==> config.mk <==
export PLATFORM = ihp-sg13g2
export DESIGN_NAME = display_code_sequencer_flat
export DESIGN_NICKNAME = d
export VERILOG_FILES = /design/src/rtl/display_pkg.sv /design/src/rtl/display_code_sequencer_if.sv /design/src/rtl/display_btn_debounce.sv /design/src/rtl/display_code_sequencer.sv /design/src/flat_wrapper.sv
export SDC_FILE = /design/constraint.sdc
export NUM_CORES = 1
export LEC_CHECK = 0
export BUFFER_PORTS_ARGS = -buffer_cell sg13g2_buf_2
export CELL_PAD_IN_SITES_DETAIL_PLACEMENT = 1
export CELL_PAD_IN_SITES_GLOBAL_PLACEMENT = 1
export CORE_UTILIZATION = 50
export CTS_CLUSTER_DIAMETER = 50
export DETAILED_ROUTE_END_ITERATION = 12
export PLACE_DENSITY_LB_ADDON = 0.1
export SKIP_CTS_REPAIR_TIMING = 1
export SYNTH_ARGS = -nofsm -noshare
export SYNTH_HDL_FRONTEND = slang
export SYNTH_HIERARCHICAL = 1
export SYNTH_SLANG_ARGS = --single-unit
==> constraint.sdc <==
create_clock -name clk -period 1.4 [get_ports clk]
set_input_delay 0.21 -clock clk [delete_from_list [all_inputs] [get_ports clk]]
set_output_delay 0.21 -clock clk [all_outputs]
set_load 0.005 [all_outputs]
==> src/rtl/display_pkg.sv <==
// Shared types and constants for the display code sequencer and its helpers.
package display_pkg;

    localparam int CODE_W = 5;

    typedef enum logic [1:0] {
        MANUAL     = 2'd0,
        AUTO_RUN   = 2'd1,
        AUTO_PAUSE = 2'd2
    } seq_state_t;

    // Bit positions of each decoder input within the code word.
    localparam int C1_IDX = 4;
    localparam int C2_IDX = 3;
    localparam int C3_IDX = 2;
    localparam int C4_IDX = 1;
    localparam int C6_IDX = 0;

endpackage

==> src/rtl/display_code_sequencer_if.sv <==
// Board-side bundle of the sequencer: raw switch/button inputs and decoder-facing outputs.
interface display_code_sequencer_if;
    import display_pkg::*;

    logic [CODE_W-1:0] sw;
    logic              load_btn;
    logic              step_btn;
    logic              mode;
    logic              c1;
    logic              c2;
    logic              c3;
    logic              c4;
    logic              c6;
    logic              code_upd;
    logic              auto_led;

    modport master (
        output sw, load_btn, step_btn, mode,
        input  c1, c2, c3, c4, c6, code_upd, auto_led
    );

    modport slave (
        input  sw, load_btn, step_btn, mode,
        output c1, c2, c3, c4, c6, code_upd, auto_led
    );

endinterface

==> src/rtl/display_btn_debounce.sv <==
// Button conditioner: 2-flop synchroniser, stable-level debounce, and a one-cycle press pulse on acceptance.
module display_btn_debounce #(
    parameter int DEB_CYCLES = 50_000
) (
    input  logic clk,
    input  logic rst_n,
    input  logic raw,
    output logic level,
    output logic press
);

    localparam int CNT_W = $clog2(DEB_CYCLES);
    localparam logic [CNT_W-1:0] CNT_LAST = CNT_W'(DEB_CYCLES - 1);

    logic [1:0]       sync_q, sync_d;
    logic [CNT_W-1:0] cnt_q, cnt_d;
    logic             level_q, level_d;
    logic             press_q, press_d;

    // NOTE: defaults first, so every path assigns every _d and no latch is inferred.
    always_comb begin
        sync_d  = {sync_q[0], raw};
        cnt_d   = '0;
        level_d = level_q;
        if (sync_q[1] != level_q) begin
            if (cnt_q == CNT_LAST) begin
                level_d = sync_q[1];
            end else begin
                cnt_d = cnt_q + CNT_W'(1);
            end
        end
        press_d = level_d & ~level_q;
    end

    // NOTE: state flops take non-blocking assignments only, so every flop sees pre-edge values.
    always_ff @(posedge clk or negedge rst_n) begin
        if (!rst_n) begin
            sync_q  <= '0;
            cnt_q   <= '0;
            level_q <= 1'b0;
            press_q <= 1'b0;
        end else begin
            sync_q  <= sync_d;
            cnt_q   <= cnt_d;
            level_q <= level_d;
            press_q <= press_d;
        end
    end

    assign level = level_q;
    assign press = press_q;

endmodule

==> src/rtl/display_code_sequencer.sv <==
// Produces the 5-bit 7-segment decoder code from switch loads, manual steps or an auto-step timer.
module display_code_sequencer
    import display_pkg::*;
#(
    parameter int DEB_CYCLES = 50_000,
    parameter int TICK_DIV   = 25_000_000
) (
    input logic                     clk,
    input logic                     rst_n,
    display_code_sequencer_if.slave bus
);

    localparam int TICK_W = $clog2(TICK_DIV);
    localparam logic [TICK_W-1:0] TICK_LAST = TICK_W'(TICK_DIV - 1);

    logic              load_press, step_press;
    logic              load_level, step_level;
    logic [CODE_W-1:0] sw_meta_q, sw_meta_d, sw_sync_q, sw_sync_d;
    logic              mode_meta_q, mode_meta_d, mode_sync_q, mode_sync_d;
    seq_state_t        state_q, state_d;
    logic [TICK_W-1:0] tick_q, tick_d;
    logic [CODE_W-1:0] code_q, code_d;
    logic              code_upd_q, code_upd_d;

    display_btn_debounce #(.DEB_CYCLES(DEB_CYCLES)) u_load_deb (
        .clk(clk), .rst_n(rst_n), .raw(bus.load_btn), .level(load_level), .press(load_press)
    );

    display_btn_debounce #(.DEB_CYCLES(DEB_CYCLES)) u_step_deb (
        .clk(clk), .rst_n(rst_n), .raw(bus.step_btn), .level(step_level), .press(step_press)
    );

    // Priority within a cycle: load, then step, then tick; at most one code write.
    always_comb begin
        sw_meta_d   = bus.sw;
        sw_sync_d   = sw_meta_q;
        mode_meta_d = bus.mode;
        mode_sync_d = mode_meta_q;
        state_d     = state_q;
        tick_d      = tick_q;
        code_d      = code_q;
        code_upd_d  = 1'b0;

        if (load_press) begin
            code_d     = sw_sync_q;
            code_upd_d = 1'b1;
            tick_d     = '0;
        end

        if (!mode_sync_q) begin
            // Leaving auto drops any same-cycle tick; steps only count in MANUAL.
            state_d = MANUAL;
            tick_d  = '0;
            if (!load_press && step_press && state_q == MANUAL) begin
                code_d     = code_q + CODE_W'(1);
                code_upd_d = 1'b1;
            end
        end else begin
            case (state_q)
                MANUAL: begin
                    state_d = AUTO_RUN;
                    tick_d  = '0;
                    if (!load_press && step_press) begin
                        code_d     = code_q + CODE_W'(1);
                        code_upd_d = 1'b1;
                    end
                end
                AUTO_RUN: begin
                    if (!load_press) begin
                        if (step_press) begin
                            state_d = AUTO_PAUSE;
                        end else if (tick_q == TICK_LAST) begin
                            code_d     = code_q + CODE_W'(1);
                            code_upd_d = 1'b1;
                            tick_d     = '0;
                        end else begin
                            tick_d = tick_q + TICK_W'(1);
                        end
                    end
                end
                AUTO_PAUSE: begin
                    if (!load_press && step_press) begin
                        state_d = AUTO_RUN;
                    end
                end
                default: state_d = MANUAL;
            endcase
        end
    end

    always_ff @(posedge clk or negedge rst_n) begin
        if (!rst_n) begin
            sw_meta_q   <= '0;
            sw_sync_q   <= '0;
            mode_meta_q <= 1'b0;
            mode_sync_q <= 1'b0;
            state_q     <= MANUAL;
            tick_q      <= '0;
            code_q      <= '0;
            code_upd_q  <= 1'b0;
        end else begin
            sw_meta_q   <= sw_meta_d;
            sw_sync_q   <= sw_sync_d;
            mode_meta_q <= mode_meta_d;
            mode_sync_q <= mode_sync_d;
            state_q     <= state_d;
            tick_q      <= tick_d;
            code_q      <= code_d;
            code_upd_q  <= code_upd_d;
        end
    end

    assign bus.c1       = code_q[C1_IDX];
    assign bus.c2       = code_q[C2_IDX];
    assign bus.c3       = code_q[C3_IDX];
    assign bus.c4       = code_q[C4_IDX];
    assign bus.c6       = code_q[C6_IDX];
    assign bus.code_upd = code_upd_q;
    assign bus.auto_led = (state_q == AUTO_RUN);

endmodule

==> src/flat_wrapper.sv <==
// flat-port wrapper written by rule: the top's interface ports become plain ports
module display_code_sequencer_flat import display_pkg::*;
#(
    parameter int DEB_CYCLES = 50_000,
    parameter int TICK_DIV   = 25_000_000
)
  (clk, rst_n, bus_sw, bus_load_btn, bus_step_btn, bus_mode, bus_c1, bus_c2, bus_c3, bus_c4, bus_c6, bus_code_upd, bus_auto_led);
  display_code_sequencer_if bus_i ();
  input logic clk;
  input logic rst_n;
  input wire logic [$bits(bus_i.sw)-1:0] bus_sw;
  input wire logic [$bits(bus_i.load_btn)-1:0] bus_load_btn;
  input wire logic [$bits(bus_i.step_btn)-1:0] bus_step_btn;
  input wire logic [$bits(bus_i.mode)-1:0] bus_mode;
  output wire logic [$bits(bus_i.c1)-1:0] bus_c1;
  output wire logic [$bits(bus_i.c2)-1:0] bus_c2;
  output wire logic [$bits(bus_i.c3)-1:0] bus_c3;
  output wire logic [$bits(bus_i.c4)-1:0] bus_c4;
  output wire logic [$bits(bus_i.c6)-1:0] bus_c6;
  output wire logic [$bits(bus_i.code_upd)-1:0] bus_code_upd;
  output wire logic [$bits(bus_i.auto_led)-1:0] bus_auto_led;
  assign bus_i.sw = bus_sw;
  assign bus_i.load_btn = bus_load_btn;
  assign bus_i.step_btn = bus_step_btn;
  assign bus_i.mode = bus_mode;
  assign bus_c1 = bus_i.c1;
  assign bus_c2 = bus_i.c2;
  assign bus_c3 = bus_i.c3;
  assign bus_c4 = bus_i.c4;
  assign bus_c6 = bus_i.c6;
  assign bus_code_upd = bus_i.code_upd;
  assign bus_auto_led = bus_i.auto_led;
  display_code_sequencer #(.DEB_CYCLES(DEB_CYCLES), .TICK_DIV(TICK_DIV)) u_core (.clk(clk), .rst_n(rst_n), .bus(bus_i));
endmodule
# ---- Word-level counts from Yosys, hierarchy flattened
# Cells that the tools add are included.
dict set report totals {
  elab_cells 74
  in_bits 10
  reg_bits 85
  output_inout_bits 7
}
dict set report classes {
  reduce_logical 5
  muxes 35
  addsub 4
  n_eq_ne 10
  n_bitwise 4
}
# operator count
set ops {}
lappend ops {{25-bit 2-to-1 mux} 5}
lappend ops {{16-bit 2-to-1 mux} 4}
lappend ops {{25-bit case mux with 2 select lines} 1}
lappend ops {{5-bit 2-to-1 mux} 7}
lappend ops {{16-bit by 1-bit adder with 16-bit output, second input constant} 2}
lappend ops {{16-bit == test, second input constant} 2}
lappend ops {{25-bit by 1-bit adder with 25-bit output, second input constant} 1}
lappend ops {{25-bit == test, second input constant} 1}
lappend ops {{1-bit 2-to-1 mux} 11}
lappend ops {{5-bit case mux with 2 select lines} 1}
lappend ops {{3-bit inequality test, second input constant} 3}
lappend ops {{2-bit 2-to-1 mux} 4}
lappend ops {{2-bit case mux with 3 select lines} 1}
lappend ops {{5-bit by 1-bit adder with 5-bit output, second input constant} 1}
lappend ops {{3-bit AND reduction} 1}
lappend ops {{1-bit bitwise AND} 2}
lappend ops {{2-bit by 1-bit == test with 1-bit output, second input constant} 1}
lappend ops {{2-bit == test, second input constant} 1}
lappend ops {{1-bit logical AND} 2}
lappend ops {{2-bit zero test} 1}
lappend ops {{1-bit inequality test} 2}
lappend ops {{1-bit NOT} 2}
lappend ops {{1-bit case mux with 2 select lines} 1}
lappend ops {{1-bit zero test} 1}

# ---- Logic depth before layout (Yosys ltp)
# Gate-level depths: netlist of run 1.
dict set report logic_depth {
  word_depth 6
  depth_mapped 7
  depth_no_buf 6
}

# ---- Modules after synthesis
# Netlist of run 1, hierarchy kept.
# module n_inst seq_area_each_um2 area_each_um2 cells_each
set modules_own_cells {}
lappend modules_own_cells {display_code_sequencer 1 2204.5 4609.9 290}
lappend modules_own_cells {display_btn_debounce 2 979.8 1718.2 93}

# ---- Least setup slack after synthesis of run 1
# No wires, ideal clock.
dict set report synth_path {
  path_kind {register to register}
  from {register u_core.tick_q[1]}
  to {register u_core.tick_q[17]}
  arrival_ns 1.090
  synth_period_minus_slack_ns 1.218
  required_ns 1.272
  stages_incl_launch_ff 7
  setup_time_ns 0.128
  path_slack_ns 0.182
  path_buffers 1
  path_cell_list {dfrbpq_1 -> nand4_1 -> buf_4 -> nor4_2 -> nand4_1 -> or3_1 -> a22oi_1}
}
dict set report synth_between {
  elab_chain_cells 6
  elab_cells_between_ends 7
  classes_between {1 x add/sub; 1 x eq/ne; 5 x mux}
}
# element line_no
set synth_lines {}
lappend synth_lines {{from (decl)} display_code_sequencer.sv:21} ;# logic [TICK_W-1:0] tick_q, tick_d;
lappend synth_lines {{from (signal assigned)} display_code_sequencer.sv:107} ;# tick_q <= tick_d;
lappend synth_lines {{25-bit by 1-bit adder with 25-bit output or 25-bit == test (tied branches)} {display_code_sequencer.sv:77, display_code_sequencer.sv:72}}
lappend synth_lines {{25-bit 2-to-1 mux (*)} display_code_sequencer.sv:72} ;# end else if (tick_q == TICK_LAST) begin
lappend synth_lines {{25-bit 2-to-1 mux (*)} display_code_sequencer.sv:70} ;# if (step_press) begin
lappend synth_lines {{25-bit 2-to-1 mux (*)} display_code_sequencer.sv:69} ;# if (!load_press) begin
lappend synth_lines {{25-bit case mux with 2 select lines (*)} display_code_sequencer.sv:59} ;# case (state_q)
lappend synth_lines {{25-bit 2-to-1 mux (*)} display_code_sequencer.sv:50} ;# if (!mode_sync_q) begin
lappend synth_lines {{net u_core.tick_d[17]} display_code_sequencer.sv:21}
# Mark *: on every way through the listed nets, which the timed path passes. The rest lies on a longest branch.
# A chain may end at the register's enable or synchronous reset.

# ---- Worst setup path in the final report of run 1
dict set report layout_path {
  from {register u_core.tick_q[9]}
  to {register u_core.code_q[1]}
}
dict set report layout_between {
  elab_chain_cells 6
}
# element line_no
set layout_lines {}
lappend layout_lines {{25-bit == test} display_code_sequencer.sv:72}
lappend layout_lines {{5-bit 2-to-1 mux} display_code_sequencer.sv:72}
lappend layout_lines {{5-bit 2-to-1 mux} display_code_sequencer.sv:70}
lappend layout_lines {{5-bit 2-to-1 mux} display_code_sequencer.sv:69}
lappend layout_lines {{5-bit case mux with 2 select lines} display_code_sequencer.sv:59}
lappend layout_lines {{5-bit 2-to-1 mux} display_code_sequencer.sv:50}
lappend layout_lines {{net u_core.code_d[1]} display_code_sequencer.sv:22} ;# logic [CODE_W-1:0] code_q, code_d;
lappend layout_lines {{to (signal assigned)} display_code_sequencer.sv:108} ;# code_q <= code_d;
lappend layout_lines {{to (decl)} display_code_sequencer.sv:22}
# The timed path passes the listed nets, and every way through them passes these cells.

==> results of run 1 <==
## power by group through the flow
stage / Sequential (uW) / Clock (uW) / Combinational (uW)
6_report: 3330 / 1540 / 150
3_5_place_dp: 3360 / 0 / 135
2_1_floorplan: 3360 / 0 / 58.9
4_1_cts: 3320 / 1580 / 136
3_3_place_gp: 3360 / 0 / 131
5_1_grt: 3330 / 1670 / 167
## per-stage QoR
| stage | worst slack (ps) | std cells | util, % |
|---|---|---|---|
| floorplan | 182 | 476 | - |
| global placement | 27.8 | 542 | 54.3 |
| detailed placement | 4.83 | 542 | 54.3 |
| CTS | 0.937 | 570 | 57.2 |
| global route | -30.4 | 586 | 58.7 |
| finish | 30.4 | 586 | 58.7 |
## sequential cells by signal, indices dropped and copies added (netlist names), 2 cells and up
signal and cells:
u_core/tick_q 25, u_core/u_load_deb/cnt_q 16, u_core/u_step_deb/cnt_q 16, u_core/code_q 5, u_core/sw_meta_q 5, u_core/sw_sync_q 5, u_core/state_q 2, u_core/u_load_deb/sync_q 2
u_core/u_step_deb/sync_q 2
## layer usage
layer | share of wire [%] | routed length [um]
Metal2 | 57 | 8980
Metal3 | 41 | 6360
Metal4 | 1.9 | 298
Metal5 | 0.31 | 48
## cell usage after synthesis (all sizes together) (13+ instances only)
| library cell | n | area share (%) |
|---|---|---|
| inv | 24 | 1.6 |
| a21oi | 20 | 2.3 |
| buf | 14 | 1.5 |
| nand4 | 25 | 3.4 |
| dfrbpq | 85 | 52 |
| nor4 | 22 | 3.7 |
| xnor2 | 27 | 4.9 |
| nand2 | 28 | 2.5 |
| nand3 | 30 | 3.4 |
| o21ai | 24 | 2.7 |
| nor3 | 13 | 1.6 |
| a22oi | 14 | 1.9 |
| nor2 | 68 | 6.1 |
## how the worst max path moves through the flow
| stage | startpoint | slack [ps] | depth (start not counted) | to |
|---|---|---|---|---|
| 2_1_floorplan | u_core/tick_q[1]$_DFF_PN0_ | 180 | 6 | u_core/tick_q[17]$_DFF_PN0_ |
| 3_3_place_gp | u_core/tick_q[18]$_DFF_PN0_ | 30 | 6 | u_core/tick_q[16]$_DFF_PN0_ |
| 3_5_place_dp | u_core/tick_q[2]$_DFF_PN0_ | 5 | 7 | u_core/tick_q[16]$_DFF_PN0_ |
| 4_1_cts | u_core/tick_q[2]$_DFF_PN0_ | 0.9 | 7 | u_core/tick_q[18]$_DFF_PN0_ |
| 5_1_grt | u_core/tick_q[9]$_DFF_PN0_ | -30 | 7 | u_core/tick_q[18]$_DFF_PN0_ |
| 6_report | u_core/tick_q[9]$_DFF_PN0_ | 30 | 6 | u_core/code_q[1]$_DFF_PN0_ |
## layout make-up
type | instances | area, sq um
clock inverters | 11 | 59.9
multi-input cells | 353 | 3670
clock buffers | 17 | 392
fillers | 1023 | 6500
flip-flops and latches | 85 | 4160
inverters | 24 | 131
repair buffers | 96 | 836
## worst max-delay path: stages (launching register included)
cell	delay (ps)
dfrbpq_1	230
or4_1	250
nor4_2	210
nand3_1	160
buf_2	140
a221oi_1	170
o21ai_1	90
## cells by family (layout without fill, tap and decap cells)
| group | Yosys count | after routing | synth area share [%] |
|---|---|---|---|
| AND/OR/NAND/NOR | 232 | 232 | 26.8 |
| flip-flops | 85 | 85 | 51.8 |
| AO/OA/AOI/OAI | 75 | 75 | 9.67 |
| buffers and inverters | 38 | 148 | 3.09 |
| XOR/XNOR | 37 | 37 | 6.67 |
| multiplexers | 9 | 9 | 2.03 |
==> impl_metrics.csv, run 1 <==
group,metric,value,unit
worst_setup_path,critPathLaunchType,"register",
route,vias,3907,
power,power_switching,763,uW
power,cellPowerDensity,542,nW/um^2
sta,holdWs,194,ps
sta,drv_fanout,1,
power,p_comb_share,3.0,%
clocking,clk_latency,340,ps
placed_design,placed_area,8550,sq um
global_routing,grt.metal3_usage,11.8,%
die,fp.coreArea,15700,sq um
global_routing,overflow,0,
clocking,cts_max_path_buffers,2,
clocking,cts.sinks,85,
route,wl,15700,um
route,ant_nets,0,
global_routing,grt_pass1_wl,25000,um
power,p_seq_share,66.4,%
sta,final-setup-viol-count,0,
final_layout,finish.instance_area,9250,sq um
sta,min_period,1370,ps
sta,fin_setup_tns,0,ps
power,swShare,15.2,%
clocking,cts_tree,"done",
power,pwr-share-clk,30.6,%
die,die_w,162,um
min_path,min_from,"u_core/sw_meta_q[3]$_DFF_PN0_",
global_routing,top_usage_layer,"Metal2",
global_routing,grt_pass1_vias,3920,
yosys,synthCells,476,
sta,maxSlewViolCount,0,
die,start_util,51.1,%
final_layout,area.growth.synth_to_final,14.9,%
status,violations,"fanout limit",
worst_setup_path,reg2reg_slack,30,ps
placed_design,port_buffers,16,
clocking,cts-root-buf,"buf_4",
final_layout,fin_nets,587,
clocking,htreeDepth,4,
worst_setup_path,path_max_fanout,6,
global_routing,gr-usage-metal2,21.9,%
final_layout,antenna_cells,0,
min_path,hold_class,"register to register",
sta,hold_viol_final,0,
yosys,ys_ff_latch,85,
worst_setup_path,path_class,"register to register",
worst_setup_path,cp.required,1610,ps
sta,tightest_slew,391,ps
yosys,ys.flop_type,"dfrbpq_1",
route,drtIter0Drc,223,
die,num_tap_cells,0,
yosys,synth_cell_types,31,
sta,fmax,730,MHz
job,drv_cap,0,
power,power,5010,uW
route,drtPass1Iterations,4,
worst_setup_path,cp.arrival,1580,ps
worst_setup_path,timing.rr.start,"u_core/tick_q[9]$_DFF_PN0_",
worst_setup_path,rr_endpoint,"u_core/code_q[1]$_DFF_PN0_",
clocking,clk_pin_slew,40,ps
placed_design,gp_congestion,0.463,
route,routed_via_density,6.67,
yosys,syn_area_per_cell,16.9,sq um
final_layout,final_cell_mix,"dfrbpq_1, nor2_1, buf_1, inv_1, nand3_1",
yosys,yosysWarnings,6,
global_routing,grt_util_metal4,0.0519,%
worst_setup_path,ff2ff_path_depth,6,
global_routing,antenna_found_initial,0,
global_routing,grt_max_degree,17,
status,outcome,"finished, violations left",
power,vdd_drop_max,5.90,mV
yosys,syn_area,8050,sq um
placed_design,hpwl,11500,um
die,io_pins,17,
power,p_int,4250,uW
sta,skew,7.41,ps
route,wl_per_cell,26.8,um
sta,timing.final.crit_share,97.8,%
yosys,yosysSeqAreaShare,51.8,%
sta,relSlewSlack,84.4,%
die,die_area,26200,sq um
clocking,cts_buffers,17,
min_path,min_path_cells,0,
worst_setup_path,worstSetupEndpointType,"register",
min_path,holdPathEnd,"u_core/sw_sync_q[3]$_DFF_PN0_",
die,die_h,162,um
die,fp-row-count,33,
global_routing,gr-usage-all-layers,8.14,%
final_layout,layout_commonest_cell,"dfrbpq_1",
route,drcViolationCount,0,
final_layout,drive_above_1_share,9.90,%
yosys,syn_nets,486,
power,cellLeakagePower,0.393,uW
(Power assumes the default switching activity.)
==> inputs of run 2 (changes only) <==
--- a/config.mk
+++ b/config.mk
@@ -5,10 +5,11 @@
 export SDC_FILE = /design/constraint.sdc
 export NUM_CORES = 1
 export LEC_CHECK = 0
+export ABC_AREA = 1
 export BUFFER_PORTS_ARGS = -buffer_cell sg13g2_buf_2
 export CELL_PAD_IN_SITES_DETAIL_PLACEMENT = 1
 export CELL_PAD_IN_SITES_GLOBAL_PLACEMENT = 1
-export CORE_UTILIZATION = 50
+export CORE_UTILIZATION = 49
 export CTS_CLUSTER_DIAMETER = 50
 export DETAILED_ROUTE_END_ITERATION = 12
 export PLACE_DENSITY_LB_ADDON = 0.1
@@ -17,3 +18,4 @@
 export SYNTH_HDL_FRONTEND = slang
 export SYNTH_HIERARCHICAL = 1
 export SYNTH_SLANG_ARGS = --single-unit
+export TNS_END_PERCENT = 20
==> run 2 against run 1 <==
Maximum frequency shrank 3.8%. Worst hold slack lost 85 ps. Sequential share of layout area is 0.23 points lower. Non-clock buffer count increased by 17. Power is 0.71% lower. Critical path depth rose by 7. Synthesized cell count grew 11%. The flow finishes with violations (fanout limit, setup timing). Combinational power down 11%. Die area rose by 0.80%. Critical endpoint is now u_core/tick_q[24]$_DFF_PN0_.
==> impl_metrics.csv, run 2 <==
group,metric,value,unit
sta,final-setup-viol-count,3,
sta,rsz0062_at_grt,"true",
clocking,clk_pin_slew,40,ps
worst_setup_path,critPathLaunchType,"register",
die,die_area,26400,sq um
global_routing,grt_pass1_vias,4053,
die,fp.coreArea,15900,sq um
route,routed_via_density,6.03,
placed_design,placed_area,8500,sq um
final_layout,largest_reg_flops,25,
final_layout,final_cell_mix,"buf_1, dfrbpq_1, nand2_1, inv_1, nor2_1",
final_layout,antenna_cells,0,
clocking,clk_latency,330,ps
global_routing,gr-usage-all-layers,7.88,%
yosys,yosys-top-cells-area,"dfrbpq_1, nand2_1, nor2_1, nor3_1, a21oi_1",
sta,maxSlewViolCount,0,
final_layout,finish.instance_area,9340,sq um
sta,tightest_slew,243,ps
sta,setup_slack,-24.4,ps
final_layout,layout_commonest_cell,"buf_1",
worst_setup_path,cp.arrival,1630,ps
final_layout,regArea,4180,sq um
worst_setup_path,rr_endpoint,"u_core/tick_q[24]$_DFF_PN0_",
yosys,syn_area_per_cell,15.1,sq um
power,cellLeakagePower,0.385,uW
final_layout,largest_register,"u_core/tick_q",
final_layout,top_regs,"u_core/tick_q x25, u_core/u_load_deb/cnt_q x16, u_core/u_step_deb/cnt_q x16",
die,start_util,50.2,%
worst_setup_path,worstSetupEndpointType,"register",
yosys,synthCells,527,
route,wl,15200,um
worst_setup_path,reg2reg_slack,-20,ps
global_routing,grt_max_degree,17,
sta,timing.final.crit_share,102,%
clocking,cts_buffers,17,
sta,relSlewSlack,90.3,%
sta,min_period,1420,ps
placed_design,port_buffers,16,
yosys,synthTopCellsByCount,"dfrbpq_1, nand2_1, nor2_1, inv_1, nor3_1",
clocking,cts_tree,"done",
final_layout,fillers,1094,
yosys,ys.flop_type,"dfrbpq_1",
power,cellPowerDensity,533,nW/um^2
global_routing,overflow,0,
yosys,synth_most_common_cell,"dfrbpq_1",
job,drv_cap,0,
route,drtPass1Iterations,4,
yosys,synth_top_area_share,52.3,%
die,num_tap_cells,0,
route,ant_nets,0,
power,p_int,4240,uW
worst_setup_path,timing.rr.start,"u_core/tick_q[5]$_DFF_PN0_",
placed_design,gp_congestion,0.456,
route,drtIter0Drc,230,
yosys,yosys.area.top_type,"dfrbpq_1",
route,drcViolationCount,0,
die,fp-row-count,33,
power,vdd_drop_max,5.87,mV
final_layout,fin_nets,655,
final_layout,area.growth.synth_to_final,17.2,%
sta,fmax,702,MHz
global_routing,antenna_found_initial,0,
placed_design,hpwl,11100,um
yosys,synth_cell_types,32,
min_path,hold_class,"input port to async pin",
power,power_switching,737,uW
yosys,ys_ff_latch,85,
status,violations,"fanout limit, setup timing",
final_layout,postLayoutCoreUtil,58.8,%
worst_setup_path,cp.required,1610,ps
yosys,syn_nets,537,
status,outcome,"finished, violations left",
route,vias,3945,
yosys,syn_area,7970,sq um
die,die_h,163,um
yosys,yosysSeqAreaShare,52.3,%
sta,drv_fanout,1,
worst_setup_path,path_class,"register to register",
clocking,htreeDepth,4,
worst_setup_path,ff2ff_path_depth,13,
power,p_seq_share,66.7,%
clocking,cts-root-buf,"buf_4",
final_layout,multiInputGateArea,3360,sq um
power,pwr-share-clk,30.6,%
die,die_w,163,um
sta,hold_viol_final,0,
yosys,yosysWarnings,6,
clocking,cts_max_path_buffers,2,
final_layout,drive_above_1_share,15.6,%
power,p_comb_share,2.7,%
sta,skew,4.24,ps
power,swShare,14.8,%
worst_setup_path,path_max_fanout,4,
route,wl_per_cell,23.2,um
global_routing,grt_pass1_wl,24700,um
clocking,cts.sinks,85,
die,io_pins,17,
-- run 2: worst max path at each step --
stage	slack (ps)	to	from	cells after the start
3_3_place_gp	30	u_core/tick_q[21]$_DFF_PN0_	u_core/tick_q[3]$_DFF_PN0_	12
6_report	-20	u_core/tick_q[24]$_DFF_PN0_	u_core/tick_q[5]$_DFF_PN0_	13
2_1_floorplan	60	u_core/tick_q[21]$_DFF_PN0_	u_core/tick_q[2]$_DFF_PN0_	12
5_1_grt	-150	u_core/tick_q[22]$_DFF_PN0_	u_core/tick_q[5]$_DFF_PN0_	14
3_5_place_dp	-30	u_core/tick_q[13]$_DFF_PN0_	u_core/tick_q[3]$_DFF_PN0_	12
4_1_cts	-50	u_core/tick_q[24]$_DFF_PN0_	u_core/tick_q[3]$_DFF_PN0_	12
-- run 2: cell families after synthesis --
logic type             after synthesis  synth area share (%)
AND/OR/NAND/NOR                    274                  30.0
AO/OA/AOI/OAI                       85                  10.2
flip-flops                          85                  52.3
buffers and inverters               77                  6.47
XOR/XNOR                             6                  1.09
-- run 2: layout make-up --
type | instances | area share (%)
clock inverters | 11 | 0.641
inverters | 63 | 3.77
flip-flops and latches | 85 | 44.8
multi-input cells | 365 | 36.0
repair buffers | 113 | 10.6
clock buffers | 17 | 4.20
-- run 2: metal layers --
layer	up-vias	wire length (um)	part of all wire [%]	GRT usage (%)
Metal1	2065	-	-	-
Metal2	1815	8840	58	21.2
Metal3	63	5940	39	11.4
Metal4	2	384	2.5	0.0347
Metal5	-	12	0.079	0
-- run 2: critical path: stages (launching register included) --
cell and delay [ps]:
dfrbpq_2 200, nand2_2 60, nor2_2 70, nand3_1 110, nor3_2 140, nand3_1 110
buf_4 100, nor3_2 140, nand2_1 90, nand2_1 40, nand3_1 80, nand2_1 60
nand2_2 50, a21oi_2 60
-- run 2: power by group through the flow --
stage	clock (uW)	sequential (uW)	combinational (uW)
6_report	1520	3320	134
5_1_grt	1670	3320	149
4_1_cts	1560	3320	121
3_5_place_dp	0	3350	120
3_3_place_gp	0	3350	116
2_1_floorplan	0	3350	49.8
-- run 2: stage by stage --
stage / worst slack (ps) / instances / hold WS, ps / power [uW] / TNS (ps)
floorplan: 57.7 / 527 / 184 / 3400 / 0
global placement: 33.9 / 601 / 185 / 3470 / 0
detailed placement: -32.4 / 601 / 185 / 3470 / -88.3
CTS: -47.7 / 629 / -50.8 / 5000 / -143
global route: -152 / 654 / 87.7 / 5140 / -1390
finish: -24.4 / 654 / 109 / 4980 / -39.2
==> inputs of run 3 (changes only) <==
--- a/config.mk
+++ b/config.mk
@@ -5,11 +5,10 @@
 export SDC_FILE = /design/constraint.sdc
 export NUM_CORES = 1
 export LEC_CHECK = 0
-export ABC_AREA = 1
 export BUFFER_PORTS_ARGS = -buffer_cell sg13g2_buf_2
 export CELL_PAD_IN_SITES_DETAIL_PLACEMENT = 1
 export CELL_PAD_IN_SITES_GLOBAL_PLACEMENT = 1
-export CORE_UTILIZATION = 49
+export CORE_UTILIZATION = 50
 export CTS_CLUSTER_DIAMETER = 50
 export DETAILED_ROUTE_END_ITERATION = 12
 export PLACE_DENSITY_LB_ADDON = 0.1
==> run 3 against run 2 <==
The flow finishes with violations (fanout limit). Register-to-register slack improved by 40 ps. Die area decreased by 0.80%. Setup slack improved by 44 ps. Sequential share of layout area increased by 0.37 points. Routed wire length increased by 2.4%. Worst hold slack improved by 85 ps. Highest routed layer unchanged.
==> impl_metrics.csv, run 3 (synthesized netlist as in run 1, its figures left out) <==
group,metric,value,unit
status,outcome,"finished, violations left",
status,violations,"fanout limit",
power,cellPowerDensity,544,nW/um^2
die,die_h,162,um
die,die_w,162,um
route,vias,3907,
clocking,cts_buffers,17,
global_routing,grt_max_degree,17,
clocking,cts_tree,"done",
final_layout,antenna_cells,0,
sta,drv_fanout,1,
clocking,cts-root-buf,"buf_4",
placed_design,dp_slack,4.83,ps
route,wl_per_cell,26.7,um
die,fp-row-count,33,
final_layout,largest_register,"u_core/tick_q",
sta,fmax,724,MHz
placed_design,hpwl,11500,um
sta,setup_slack,19.6,ps
route,drcViolationCount,0,
placed_design,placed_area,8550,sq um
clocking,cts_max_path_buffers,2,
die,start_util,51.1,%
sta,min_period,1380,ps
global_routing,gr-usage-all-layers,8.14,%
route,routed_via_density,6.71,
placed_design,gp_congestion,0.463,
worst_setup_path,path_class,"register to register",
clocking,clk_pin_slew,40,ps
sta,timing.final.crit_share,98.6,%
route,wl_metal3,6350,um
final_layout,top_regs,"u_core/tick_q x25, u_core/u_load_deb/cnt_q x16, u_core/u_step_deb/cnt_q x16",
sta,tightest_slew,391,ps
clocking,htreeDepth,4,
sta,skew,7.60,ps
worst_setup_path,path_max_fanout,6,
route,wirelength_metal2,8760,um
worst_setup_path,cp.required,1610,ps
route,drtPass1Iterations,4,
worst_setup_path,cp.arrival,1590,ps
clocking,clk_latency,340,ps
final_layout,finish.instance_area,9220,sq um
power,power,5010,uW
die,die_area,26200,sq um
die,io_pins,17,
sta,hold_viol_final,0,
power,vdd_drop_max,5.93,mV
die,fp.coreArea,15700,sq um
sta,rsz0062_at_grt,"true",
job,drv_cap,0,
worst_setup_path,worstSetupEndpointType,"register",
route,dr_wl_metal4,419,um
route,drtIter0Drc,210,
global_routing,grt_pass1_vias,3920,
sta,holdWs,194,ps
die,num_tap_cells,0,
sta,maxSlewViolCount,0,
worst_setup_path,critPathLaunchType,"register",
global_routing,antenna_found_initial,0,
global_routing,overflow,0,
placed_design,port_buffers,16,
final_layout,largest_reg_flops,25,
final_layout,final_cell_mix,"dfrbpq_1, nor2_1, buf_1, inv_1, nand3_1",
global_routing,grt_pass1_wl,25000,um
min_path,hold_class,"register to register",
route,wl,15500,um
final_layout,area.growth.synth_to_final,14.6,%
route,ant_nets,0,
final_layout,drive_above_1_share,9.97,%
sta,fin_setup_tns,0,ps
clocking,cts.sinks,85,
final_layout,fin_nets,583,
sta,relSlewSlack,84.4,%
sta,final-setup-viol-count,0,
final_layout,layout_commonest_cell,"dfrbpq_1",
power,cellLeakagePower,0.395,uW
final_layout,fillers,1024,
==> run 3: layout make-up <==
cell class,count,area [sq um],share of cell area (%)
flip-flops and latches,85,4170,45.2
clock inverters,11,59.9,0.649
inverters,24,131,1.42
multi-input cells,353,3680,39.9
repair buffers,92,798,8.65
clock buffers,17,392,4.25
==> run 3: path summary, 6_finish.rpt <==
kind	start	to	slack [ps]	cells after the start
max reg2reg	u_core/tick_q[9]$_DFF_PN0_	u_core/code_q[1]$_DFF_PN0_	20	6
max	u_core/tick_q[9]$_DFF_PN0_	u_core/code_q[1]$_DFF_PN0_	20	6
min reg2reg	u_core/sw_meta_q[3]$_DFF_PN0_	u_core/sw_sync_q[3]$_DFF_PN0_	190	0
min in group asynchronous	rst_n	u_core/tick_q[24]$_DFF_PN0_	210	2
max in group asynchronous	rst_n	u_core/tick_q[0]$_DFF_PN0_	880	3
min	u_core/sw_meta_q[3]$_DFF_PN0_	u_core/sw_sync_q[3]$_DFF_PN0_	190	0
==> run 3: power breakdown <==
group | internal (uW) | switching, uW
combinational | 57.4 | 92.1
sequential | 3310 | 19.7
clock | 885 | 654
total | 4250 | 766
==> run 3: worst max-delay path: stages, from the launching register on <==
cell	delay [ps]
dfrbpq_1	230
or4_1	260
nor4_2	210
nand3_1	160
buf_2	140
a221oi_1	170
o21ai_1	90
==> run 3: metal layers <==
layer | part of all wire [%] | global-route usage, % | vias to the layer above
Metal4 | 2.7 | 0.0519 | 2
Metal2 | 56 | 21.9 | 1847
Metal3 | 41 | 11.8 | 89
Metal5 | 0.090 | 0 | -
Metal1 | - | - | 1969
==> run 3: metrics by stage <==
stage	util [%]	instances
global route	58.6	582
global placement	54.3	542
finish	58.6	582
floorplan	-	476
CTS	57.2	570
detailed placement	54.3	542
